===== src/rtl/wb_arb_pkg.sv =====
// wb_arb_pkg: shared types for the register-file write-port arbiter.
//   arb_state_e : arbiter FSM states (IDLE, PEND, FORCE)
//   entry_t     : one queued mul/div result {live, wa, wd}
//   REG_ZERO    : architectural zero register, never written
package wb_arb_pkg;

    typedef enum logic [1:0] {
        IDLE,
        PEND,
        FORCE
    } arb_state_e;

    typedef struct packed {
        logic        live;
        logic [4:0]  wa;
        logic [31:0] wd;
    } entry_t;

    localparam logic [4:0] REG_ZERO = 5'd0;

endpackage


===== src/rtl/wb_port_arbiter_if.sv =====
// wb_port_arbiter_if: bus bundle between the pipeline / mul-div unit and the
// register-file write-port arbiter.
//   pipe_we/pipe_wa/pipe_wd : writeback stage write request
//   md_valid/md_wa/md_wd    : mul/div result offer, md_ready = FIFO not full
//   rf_we/rf_wa/rf_wd       : register-file write port (registered)
//   stall_req               : freeze IF..MEM so queued results can drain
//   md_pending              : at least one live queued mul/div result
// Modports: master = requesters/consumers side, slave = arbiter side.
interface wb_port_arbiter_if;

    logic        pipe_we;
    logic [4:0]  pipe_wa;
    logic [31:0] pipe_wd;
    logic        md_valid;
    logic [4:0]  md_wa;
    logic [31:0] md_wd;
    logic        md_ready;
    logic        rf_we;
    logic [4:0]  rf_wa;
    logic [31:0] rf_wd;
    logic        stall_req;
    logic        md_pending;

    modport master (
        output pipe_we, pipe_wa, pipe_wd, md_valid, md_wa, md_wd,
        input  md_ready, rf_we, rf_wa, rf_wd, stall_req, md_pending
    );

    modport slave (
        input  pipe_we, pipe_wa, pipe_wd, md_valid, md_wa, md_wd,
        output md_ready, rf_we, rf_wa, rf_wd, stall_req, md_pending
    );

endinterface


===== src/rtl/wb_arb_fifo.sv =====
// wb_arb_fifo: small circular FIFO of mul/div results with per-entry kill.
//   clk, rst_n      : clock, asynchronous active-low reset (empties FIFO)
//   push/push_entry : enqueue at tail (caller guarantees not full)
//   pop             : dequeue head (caller guarantees not empty)
//   kill/kill_wa    : clear live on every stored entry with wa == kill_wa;
//                     an entry pushed in the same cycle is not affected
//   head            : current head entry (valid when !empty)
//   full/empty      : occupancy flags; empty_next = empty after this cycle
//   any_live        : at least one stored entry is still live
module wb_arb_fifo
    import wb_arb_pkg::*;
#(
    parameter int unsigned DEPTH = 2
) (
    input  logic       clk,
    input  logic       rst_n,
    input  logic       push,
    input  entry_t     push_entry,
    input  logic       pop,
    input  logic       kill,
    input  logic [4:0] kill_wa,
    output entry_t     head,
    output logic       full,
    output logic       empty,
    output logic       empty_next,
    output logic       any_live
);

    localparam int unsigned PW = $clog2(DEPTH);
    localparam logic [PW-1:0] PTR_ONE  = PW'(1);
    localparam logic [PW:0]   CNT_ONE  = (PW + 1)'(1);
    localparam logic [PW:0]   CNT_FULL = (PW + 1)'(DEPTH);

    entry_t        mem [DEPTH];
    logic [PW-1:0] rd_ptr;
    logic [PW-1:0] wr_ptr;
    logic [PW:0]   cnt;

    always_ff @(posedge clk or negedge rst_n) begin
        if (!rst_n) begin
            for (int i = 0; i < DEPTH; i++) begin
                mem[i] <= '0;
            end
            rd_ptr <= '0;
            wr_ptr <= '0;
            cnt    <= '0;
        end else begin
            if (kill) begin
                for (int i = 0; i < DEPTH; i++) begin
                    if (mem[i].wa == kill_wa) begin
                        mem[i].live <= 1'b0;
                    end
                end
            end
            // Popped slots are marked dead so any_live only sees occupied entries.
            if (pop) begin
                mem[rd_ptr].live <= 1'b0;
                rd_ptr           <= rd_ptr + PTR_ONE;
            end
            // Written last so a same-cycle push is never killed.
            if (push) begin
                mem[wr_ptr] <= push_entry;
                wr_ptr      <= wr_ptr + PTR_ONE;
            end
            cnt <= cnt + (push ? CNT_ONE : '0) - (pop ? CNT_ONE : '0);
        end
    end

    always_comb begin
        any_live = 1'b0;
        for (int i = 0; i < DEPTH; i++) begin
            any_live = any_live | mem[i].live;
        end
    end

    assign head       = mem[rd_ptr];
    assign full       = (cnt == CNT_FULL);
    assign empty      = (cnt == '0);
    assign empty_next = !push && (empty || ((cnt == CNT_ONE) && pop));

endmodule


===== src/rtl/wb_port_arbiter.sv =====
// wb_port_arbiter: shares the register-file write port between the in-order
// writeback stage (always wins) and queued mul/div results.
//   clk, rst_n : clock, asynchronous active-low reset
//   bus        : wb_port_arbiter_if.slave (pipe_*, md_*, rf_*, stall_req, md_pending)
// Parameters: DEPTH (FIFO entries, power of 2, >= 2),
//             STARVE_LIMIT (denied head cycles before stall_req, >= 1).
// Optional feature macro WB_ARB_BYPASS_EN: with an empty FIFO and no pipe
// request, a valid mul/div result goes straight to the port without queueing.
module wb_port_arbiter
    import wb_arb_pkg::*;
#(
    parameter int unsigned DEPTH        = 2,
    parameter int unsigned STARVE_LIMIT = 4
) (
    input logic              clk,
    input logic              rst_n,
    wb_port_arbiter_if.slave bus
);

    localparam int unsigned CW = $clog2(STARVE_LIMIT + 1);
    localparam logic [CW-1:0] STARVE_ONE = CW'(1);
    localparam logic [CW-1:0] STARVE_MAX = CW'(STARVE_LIMIT);

    logic        pipe_req;
    logic        bypass;
    logic        push;
    logic        pop;
    logic        grant_head;
    entry_t      push_entry;
    entry_t      head;
    logic        full;
    logic        empty;
    logic        empty_next;
    logic        any_live;

    logic        we_d;
    logic [4:0]  wa_d;
    logic [31:0] wd_d;

    arb_state_e  state_q;
    logic [CW-1:0] starve_q;
    logic        stall_q;
    logic        rf_we_q;
    logic [4:0]  rf_wa_q;
    logic [31:0] rf_wd_q;

    assign pipe_req = bus.pipe_we && (bus.pipe_wa != REG_ZERO);

`ifdef WB_ARB_BYPASS_EN
    assign bypass = empty && !pipe_req && bus.md_valid;
`else
    assign bypass = 1'b0;
`endif

    assign push       = bus.md_valid && !full && !bypass;
    assign grant_head = !empty && head.live && !pipe_req;
    // Dead heads leave without the port, even while the pipe owns it.
    assign pop        = !empty && (!head.live || !pipe_req);

    always_comb begin
        push_entry      = '0;
        push_entry.live = (bus.md_wa != REG_ZERO);
        push_entry.wa   = bus.md_wa;
        push_entry.wd   = bus.md_wd;
    end

    wb_arb_fifo #(
        .DEPTH(DEPTH)
    ) u_fifo (
        .clk       (clk),
        .rst_n     (rst_n),
        .push      (push),
        .push_entry(push_entry),
        .pop       (pop),
        .kill      (pipe_req),
        .kill_wa   (bus.pipe_wa),
        .head      (head),
        .full      (full),
        .empty     (empty),
        .empty_next(empty_next),
        .any_live  (any_live)
    );

    always_comb begin
        we_d = 1'b0;
        wa_d = rf_wa_q;
        wd_d = rf_wd_q;
        if (pipe_req) begin
            we_d = 1'b1;
            wa_d = bus.pipe_wa;
            wd_d = bus.pipe_wd;
        end else if (grant_head) begin
            we_d = 1'b1;
            wa_d = head.wa;
            wd_d = head.wd;
        end else if (bypass && (bus.md_wa != REG_ZERO)) begin
            we_d = 1'b1;
            wa_d = bus.md_wa;
            wd_d = bus.md_wd;
        end
    end

    always_ff @(posedge clk or negedge rst_n) begin
        if (!rst_n) begin
            state_q  <= IDLE;
            starve_q <= '0;
            stall_q  <= 1'b0;
            rf_we_q  <= 1'b0;
            rf_wa_q  <= '0;
            rf_wd_q  <= '0;
        end else begin
            rf_we_q <= we_d;
            rf_wa_q <= wa_d;
            rf_wd_q <= wd_d;
            if (empty_next) begin
                state_q  <= IDLE;
                starve_q <= '0;
                stall_q  <= 1'b0;
            end else begin
                case (state_q)
                    IDLE: begin
                        state_q  <= PEND;
                        starve_q <= '0;
                    end
                    PEND: begin
                        // In PEND a head that is not popped was live and denied.
                        if (pop) begin
                            starve_q <= '0;
                        end else if (starve_q + STARVE_ONE == STARVE_MAX) begin
                            state_q  <= FORCE;
                            starve_q <= '0;
                            stall_q  <= 1'b1;
                        end else begin
                            starve_q <= starve_q + STARVE_ONE;
                        end
                    end
                    FORCE: begin
                        stall_q <= 1'b1;
                    end
                    default: begin
                        state_q  <= IDLE;
                        starve_q <= '0;
                        stall_q  <= 1'b0;
                    end
                endcase
            end
        end
    end

    assign bus.rf_we      = rf_we_q;
    assign bus.rf_wa      = rf_wa_q;
    assign bus.rf_wd      = rf_wd_q;
    assign bus.stall_req  = stall_q;
    assign bus.md_ready   = !full;
    assign bus.md_pending = any_live;

endmodule


===== src/flat_wrapper.sv =====
// flat-port wrapper written by rule: the top's interface ports become plain ports
module wb_port_arbiter_flat import wb_arb_pkg::*;
#(
    parameter int unsigned DEPTH        = 2,
    parameter int unsigned STARVE_LIMIT = 4
)
  (clk, rst_n, bus_pipe_we, bus_pipe_wa, bus_pipe_wd, bus_md_valid, bus_md_wa, bus_md_wd, bus_md_ready, bus_rf_we, bus_rf_wa, bus_rf_wd, bus_stall_req, bus_md_pending);
  wb_port_arbiter_if bus_i ();
  input logic clk;
  input logic rst_n;
  input wire logic [$bits(bus_i.pipe_we)-1:0] bus_pipe_we;
  input wire logic [$bits(bus_i.pipe_wa)-1:0] bus_pipe_wa;
  input wire logic [$bits(bus_i.pipe_wd)-1:0] bus_pipe_wd;
  input wire logic [$bits(bus_i.md_valid)-1:0] bus_md_valid;
  input wire logic [$bits(bus_i.md_wa)-1:0] bus_md_wa;
  input wire logic [$bits(bus_i.md_wd)-1:0] bus_md_wd;
  output wire logic [$bits(bus_i.md_ready)-1:0] bus_md_ready;
  output wire logic [$bits(bus_i.rf_we)-1:0] bus_rf_we;
  output wire logic [$bits(bus_i.rf_wa)-1:0] bus_rf_wa;
  output wire logic [$bits(bus_i.rf_wd)-1:0] bus_rf_wd;
  output wire logic [$bits(bus_i.stall_req)-1:0] bus_stall_req;
  output wire logic [$bits(bus_i.md_pending)-1:0] bus_md_pending;
  assign bus_i.pipe_we = bus_pipe_we;
  assign bus_i.pipe_wa = bus_pipe_wa;
  assign bus_i.pipe_wd = bus_pipe_wd;
  assign bus_i.md_valid = bus_md_valid;
  assign bus_i.md_wa = bus_md_wa;
  assign bus_i.md_wd = bus_md_wd;
  assign bus_md_ready = bus_i.md_ready;
  assign bus_rf_we = bus_i.rf_we;
  assign bus_rf_wa = bus_i.rf_wa;
  assign bus_rf_wd = bus_i.rf_wd;
  assign bus_stall_req = bus_i.stall_req;
  assign bus_md_pending = bus_i.md_pending;
  wb_port_arbiter #(.DEPTH(DEPTH), .STARVE_LIMIT(STARVE_LIMIT)) u_core (.clk(clk), .rst_n(rst_n), .bus(bus_i));
endmodule

===== config.mk =====
export PLATFORM = asap7
export DESIGN_NAME = wb_port_arbiter_flat
export DESIGN_NICKNAME = d
export VERILOG_FILES = /design/src/rtl/wb_arb_pkg.sv /design/src/rtl/wb_port_arbiter_if.sv /design/src/rtl/wb_arb_fifo.sv /design/src/rtl/wb_port_arbiter.sv /design/src/flat_wrapper.sv
export SDC_FILE = /design/constraint.sdc
export NUM_CORES = 1
export LEC_CHECK = 0
export BUFFER_PORTS_ARGS = -buffer_cell BUFx4_ASAP7_75t_R
export CORE_MARGIN = 1
export CORE_UTILIZATION = 52
export CORNER = BC
export DETAILED_ROUTE_END_ITERATION = 10
export PLACE_DENSITY = 0.79
export SLEW_MARGIN = 10
export SYNTH_ARGS = -nofsm -noshare
export SYNTH_HDL_FRONTEND = slang
export SYNTH_SLANG_ARGS = --single-unit
export TNS_END_PERCENT = 100

===== constraint.sdc =====
# times in ps, capacitances in fF
create_clock -name clk -period 190 [get_ports clk]
set_input_delay 57 -clock clk [delete_from_list [all_inputs] [get_ports clk]]
set_output_delay 57 -clock clk [all_outputs]
set_load 0.5 [all_outputs]

==> impl_metrics.py, run 1 <==
metrics = {
    "outcome": {
        "outcome": "finished, violations left",
        "failed_checks": "setup timing",
    },
    "setup_path": {
        "regToRegSetupSlack_ps": -12,
        "cp.arrival_ps": 151,
        "timing.critical_path.fanout_max": 3,
        "required_time_at_the_worst_slack_endpoint_ps": 133,
        "worstSetupEndpointType": "output pin",
        "worstSetupPathType": "reg2out",
        "r2r.worst_path.cells": 7,
        "startpoint_type": "register",
        "r2r_start": "u_core.u_fifo.cnt[0]",
        "timing.rr.end": "u_core.bus.rf_wd[28]",
    },
    "timing": {
        "period_minus_slack_ps": 208,
        "timing.slew.headroom_pct": 73.6,
        "total_count_of_hold_check_failures_in_the_final_report": 0,
        "rsz0062_at_grt": "true",
        "slew_violations": 0,
        "finalCritPeriodShare_pct": 109,
        "max_freq_ghz": 4.81,
        "final.setup_skew_ps": 3.86,
        "finalWorstSetupSlack_ps": -18.0,
        "report.final.setup_viol": 40,
        "worst_slew_pin_slew_ps": 84.6,
    },
    "power_and_ir_drop": {
        "static-leakage-power_nw": 64.3,
        "internal_power_w": 0.00426,
        "clk_network_pwr_share_pct": 18.1,
        "p_seq_share_pct": 30.9,
        "power.share.switching_pct": 32.9,
        "ir_drop_mv": 13.9,
        "cellPowerDensity_nw_per_um2": 50600,
        "comb_power_share_pct": 51.0,
        "net-switching-power_w": 0.00209,
    },
    "grt": {
        "pin_count_of_the_biggest_net_entering_global_routing": 33,
        "track_usage_pct": 10.8,
        "first_global_vias": 6659,
        "grt_pass1_wl_mm": 3.32,
        "gr-total-overflow": 0,
    },
    "synthesis": {
        "synth_warnings": 1,
        "synth_seq_cells": 124,
        "synth_largest_area_cell": "DFFASRHQNx1_ASAP7_75t_R",
        "syn_area_sq_um": 93.4,
        "synth-seq-area-share_pct": 50.3,
        "flip_flop_cell_with_the_highest_count_after_synthesis": "DFFASRHQNx1_ASAP7_75t_R",
        "yosysUniqueCellTypes": 35,
        "ys_async_sr_fraction_pct": 100,
        "avgSynthCellArea_sq_um": 0.149,
        "synth_top_area_share_pct": 50.3,
        "gate_count_post_synth": 628,
        "synth.top_cells.by_area": "DFFASRHQNx1_ASAP7_75t_R, AO21x1_ASAP7_75t_R, AO221x1_ASAP7_75t_R",
    },
    "die": {
        "core_region_area_sq_um": 176,
        "die_height_microns": 15.4,
        "boundaryPins": 119,
        "row_count": 49,
        "die_w_microns": 15.4,
        "floorplan.initialDensity_pct": 52.9,
        "dieArea_sq_um": 237,
    },
    "route": {
        "route.antenna.remaining_nets": 0,
        "wire_per_inst_microns": 2.02,
        "vias": 7110,
        "vias_per_cell": 6.82,
        "wirelength_mm": 2.11,
        "initialDrtViolationCount": 183,
        "first_pass_iters": 4,
        "drt_drc_violations_left": 0,
    },
    "clock_tree": {
        "cts_buffers": 17,
        "clockBufferDepth": 2,
        "cts_tree": "done",
        "clock-sinks": 124,
        "cts-root-buf": "BUFx4_ASAP7_75t_R",
        "cts.clk_slew.worst_paths_ps": 11,
        "clkLatencyLatePin_ps": 63,
        "ctsHoldBuffers": 0,
        "cts-htree-levels": 4,
    },
    "flow_run": {
        "max-cap-violations": 0,
    },
    "worst_hold_path": {
        "hold_path.class": "in2async",
    },
    "placed_design": {
        "dp_hpwl_mm": 1.49,
        "preCtsSetupSlack_ps": -26.9,
        "postPlaceCellArea_sq_um": 115,
        "numPortBuffers": 118,
        "finalWeightedCongestion": 0.587,
    },
    "final_layout": {
        "finish.instance_area_sq_um": 126,
        "finish.net_count": 1010,
        "diodes": 0,
        "layout-area-overhead-vs-synth_pct": 34.5,
        "layout-drive-gt1-share_pct": 38.3,
    },
}
[per-layer routing]
metal,vias to the layer above,routed length [microns],track usage [%]
M4,96,255,2.79
M3,552,1090,22.5
M7,-,0,0
M6,0,0,0
M1,2632,-,-
M5,0,99,4.15
M2,3830,660,23.2
[critical path: stages, from the launching register on]
cell and delay (ps):
DFFASRHQNx1_ASAP7_75t_R 46, BUFx3_ASAP7_75t_R 20, NAND2x2_ASAP7_75t_R 10, BUFx4f_ASAP7_75t_R 13
[repair_timing]
item	in CTS	in global routing
endpoints found under the hold margin	0	0
setup buffers	10	20
cloned	4	1
pin swaps	3	9
gates resized for setup	20	35
setup endpoints to repair	39	103
[how the worst max path moves through the flow]
stage,start,end,slack (ps),cells past startpoint
finish,u_core.u_fifo.cnt[0],bus_md_ready,-18,3
global route,u_core.u_fifo.cnt[0],bus_md_ready,-20,3
CTS,u_core.u_fifo.cnt[1],bus_md_ready,-22,4
detailed placement,bus_pipe_wa[4],u_core.state_q[1],-27,6
global placement,bus_pipe_wa[4],u_core.state_q[1],-26,6
floorplan,u_core.u_fifo.rd_ptr,u_core.bus.rf_wa[1],0.1,6
[through the flow]
step | std cells | setup TNS, ps | utilization [%] | hold slack [ps] | power [W]
4_1_cts | 1021 | -303 | 69.5 | 3.97 | 0.00617
2_1_floorplan | 751 | 0 | - | 37.3 | 0.00415
3_5_place_dp | 976 | -799 | 65.4 | 39.9 | 0.00483
3_3_place_gp | 976 | -758 | 65.4 | 38.9 | 0.00479
6_report | 1042 | -372 | 71.2 | 2.72 | 0.00635
5_1_grt | 1042 | -473 | 71.2 | 2.12 | 0.00654
[power by group through the flow]
stage,Combinational [W],Clock [W],Sequential (W)
2_1_floorplan,0.00221,0,0.00194
3_3_place_gp,0.00281,0,0.00197
3_5_place_dp,0.00285,0,0.00198
4_1_cts,0.00306,0.00116,0.00196
5_1_grt,0.00337,0.00119,0.00198
6_report,0.00324,0.00115,0.00196
[cells in the mapped netlist (all sizes together), types with 5 or more instances]
cell type	instances
DFFASRHQN	124
INV	86
AO21	74
NAND2	51
BUF	47
NOR2	47
OA21	47
OA211	41
AO221	37
AND3	27
XNOR2	7
AND2	6
OAI21	6
XOR2	5
[cell type report]
| type | count | area, sq um |
|---|---|---|
| clock inverters | 3 | 0.233 |
| inverters | 86 | 3.82 |
| fillers | 853 | 50.9 |
| well taps | 98 | 2.86 |
| flip-flops and latches | 124 | 47.0 |
| clock buffers | 28 | 5.22 |
| multi-input cells | 370 | 38.7 |
| repair buffers | 209 | 22.3 |
| tie cells | 124 | 5.42 |
[logic make-up after synthesis]
kind of cell    synth area share [%]
compound gates                  25.0
xor+xnor                        2.06
buf+inv                         8.68
flops                           50.3
other cells                   0.0468
simple gates                    13.9
[flip-flops by register name, summed over array words and instances (netlist names)]
signal / cells
u_core.bus.stall_req: 1
u_core.starve_q: 3
u_core.bus.rf_wa: 5
u_core.u_fifo.wr_ptr: 1
u_core.u_fifo.cnt: 2
u_core.state_q: 2
u_core.u_fifo.rd_ptr: 1
u_core.u_fifo.mem: 76
u_core.bus.rf_wd: 32
u_core.bus.rf_we: 1
[cell usage in the layout, fill, tap and decap left out, drive strengths merged]
cell / n
AO32: 1
OR3: 3
OAI22: 1
AO31: 1
XOR2: 5
XNOR2: 7
AO21: 74
BUF: 237
AND2: 6
OAI21: 6
AO22: 1
OA211: 41
AO221: 37
AOI21: 3
DFFASRHQN: 124
AND5: 2
INV: 89
OR4: 3
OR5: 4
NOR2: 47
OA21: 47
TIEHI: 124
OR2: 2
OA31: 1
NAND2: 51
AND3: 27
(Power assumes the default switching activity.)
==> inputs of run 2 (changes only) <==
Settings changed: CORE_UTILIZATION 52 to 53, CTS_BUF_LIST set to BUFx8_ASAP7_75t_R, PLACE_DENSITY 0.79 to 0.8.
==> impl_metrics.py, run 2 (synthesized netlist as in run 1, its figures left out) <==
metrics = {
    "setup_path": {
        "crit_path_cell_trace": "BUFx3, NAND2x2, OA211x2, BUFx6f, OA211x2, AO221x1, OA21x2",
        "timing.rr.end": "u_core.bus.rf_wd[1]",
        "critPathMaxStageDelay_ps": 44,
        "r2r_start": "u_core.u_fifo.cnt[0]",
        "worstSetupPathType": "reg2reg",
        "regToRegSetupSlack_ps": -7,
        "required_time_at_the_worst_slack_endpoint_ps": 232,
        "timing.critical_path.mode_cell": "OA211x2_ASAP7_75t_R",
        "startpoint_type": "register",
        "timing.critical_path.fanout_max": 11,
        "cp.arrival_ps": 239,
        "cpMaxStageDelayCell": "DFFASRHQNx1_ASAP7_75t_R",
        "r2r.worst_path.cells": 7,
        "worstSetupEndpointType": "register",
    },
    "route": {
        "wire_per_inst_microns": 2.06,
        "vias_per_cell": 6.93,
        "drt_drc_violations_left": 0,
        "route.m4.wl_microns": 259,
        "wirelength_mm": 2.09,
        "route.layer.m2.wl_microns": 652,
        "route.m3.wl_mm": 1.08,
        "route.antenna.remaining_nets": 0,
        "first_pass_iters": 4,
        "initialDrtViolationCount": 290,
        "vias": 7024,
    },
    "timing": {
        "report.final.setup_viol": 48,
        "worst_slew_pin_slew_ps": 86.2,
        "slew_violations": 0,
        "timing.setup.tns_ps": -142,
        "finalWorstSetupSlack_ps": -6.54,
        "finalCritPeriodShare_pct": 103,
        "final.setup_skew_ps": 3.28,
        "timing.slew.headroom_pct": 73.1,
        "max_freq_ghz": 5.09,
        "rsz0062_at_grt": "true",
        "total_count_of_hold_check_failures_in_the_final_report": 0,
        "period_minus_slack_ps": 197,
    },
    "final_layout": {
        "layout.cells.most_common_list": "DFFASRHQNx1_ASAP7_75t_R, TIEHIx1_ASAP7_75t_R, BUFx4_ASAP7_75t_R",
        "top_register": "u_core.u_fifo.mem",
        "finish.instance_area_sq_um": 123,
        "finish.utilization_pct": 71.4,
        "finish.net_count": 983,
        "fill_cells": 802,
        "largest_register_ffs": 76,
        "layout-drive-gt1-share_pct": 36.6,
        "layout-area-overhead-vs-synth_pct": 31.2,
        "diodes": 0,
    },
    "placed_design": {
        "postPlaceCellArea_sq_um": 114,
        "numPortBuffers": 118,
        "dp_hpwl_mm": 1.45,
        "finalWeightedCongestion": 0.558,
        "preCtsSetupSlack_ps": -22.2,
    },
    "clock_tree": {
        "ctsHoldBuffers": 0,
        "cts-root-buf": "BUFx8_ASAP7_75t_R",
        "clock-sinks": 124,
        "cts.clk_slew.worst_paths_ps": 11,
        "cts-htree-levels": 4,
        "cts_buffers": 17,
        "cts_tree": "done",
        "clkLatencyLatePin_ps": 47,
        "clockBufferDepth": 2,
    },
    "flow_run": {
        "max-cap-violations": 0,
    },
    "grt": {
        "track_usage_pct": 10.9,
        "first_global_vias": 6593,
        "pin_count_of_the_biggest_net_entering_global_routing": 38,
        "grt_pass1_wl_mm": 3.22,
        "gr-total-overflow": 0,
    },
    "power_and_ir_drop": {
        "static-leakage-power_nw": 61.6,
        "cellPowerDensity_nw_per_um2": 48600,
        "ir_drop_mv": 13.1,
    },
    "die": {
        "die_height_microns": 15.3,
        "core_region_area_sq_um": 171,
        "floorplan.initialDensity_pct": 54.5,
        "boundaryPins": 119,
        "die_w_microns": 15.3,
        "dieArea_sq_um": 233,
        "row_count": 48,
    },
    "worst_hold_path": {
        "hold_path.class": "in2async",
    },
    "outcome": {
        "outcome": "finished, violations left",
        "failed_checks": "setup timing",
    },
}
[run 2: changes by cell type in the layout (fill, tap and decap cells not counted), moves of 5 or more]
| cell | delta |
|---|---|
| BUFx3_ASAP7_75t_R | -29 |
| BUFx4f_ASAP7_75t_R | -26 |
| BUFx4_ASAP7_75t_R | +22 |
| BUFx8_ASAP7_75t_R | +17 |
| BUFx10_ASAP7_75t_R | -16 |
| NOR2x1_ASAP7_75t_R | -6 |
| NOR2x2_ASAP7_75t_R | +6 |
| INVx1_ASAP7_75t_R | +5 |
[run 2: what timing repair did]
item | 4_1_cts | 5_1_grt
setup buffers | 7 | 6
cloned | 2 | 5
endpoints found under the setup margin | 44 | 90
pin swaps | 3 | 7
gates resized for setup | 20 | 33
[run 2: per-layer routing]
metal	global-route usage (%)	share of wire, %
M7	0	0
M5	4.13	4.6
M2	23.4	31
M4	3.35	12
M3	22.5	52
M6	0	0
[run 2: cell type report]
type	instances	area (sq um)	share of cell area, %
clock inverter	11	0.627	0.512
tie	124	5.42	4.43
sequential	124	47.0	38.4
timing repair buffer	182	20.1	16.4
tap	96	2.80	2.29
multi-input combinational	370	39.1	31.9
clock buffer	21	3.67	3.00
inverter	86	3.82	3.12
[run 2: worst max path at each step]
stage	from	endpoint	slack [ps]
after global placement	bus_pipe_wa[4]	u_core.state_q[1]	-21
final	u_core.u_fifo.cnt[0]	u_core.bus.rf_wd[1]	-7
after detailed placement	bus_pipe_wa[4]	u_core.state_q[1]	-22
after global routing	u_core.u_fifo.cnt[1]	u_core.bus.rf_wd[1]	-12
after floorplan	u_core.u_fifo.rd_ptr	u_core.bus.rf_wa[1]	0.1
after CTS	u_core.u_fifo.cnt[1]	bus_md_ready	-7
[run 2: worst max-delay path: cells and delay by family, from the launching register on]
| kind | cells | cell delay, ps |
|---|---|---|
| AOI/OAI and AO/OA | 4 | 100 |
| DFF | 1 | 44 |
| buffers and inverters | 2 | 39 |
| and+or+nand+nor | 1 | 7 |
[run 2: per-stage QoR]
stage	hold slack [ps]	cells	power [W]
final	16.3	1014	0.00595
after global routing	17.6	1014	0.00614
after CTS	20.5	1003	0.00580
after detailed placement	39.4	962	0.00479
after global placement	38.6	962	0.00474
after floorplan	37.3	751	0.00415
[run 2: power breakdown]
part           internal (W)  switching (W)  leakage, nW
clock              0.000514       0.000369         3.54
sequential          0.00166       0.000307         14.4
combinational       0.00174        0.00136         43.7
total               0.00392        0.00203         61.6
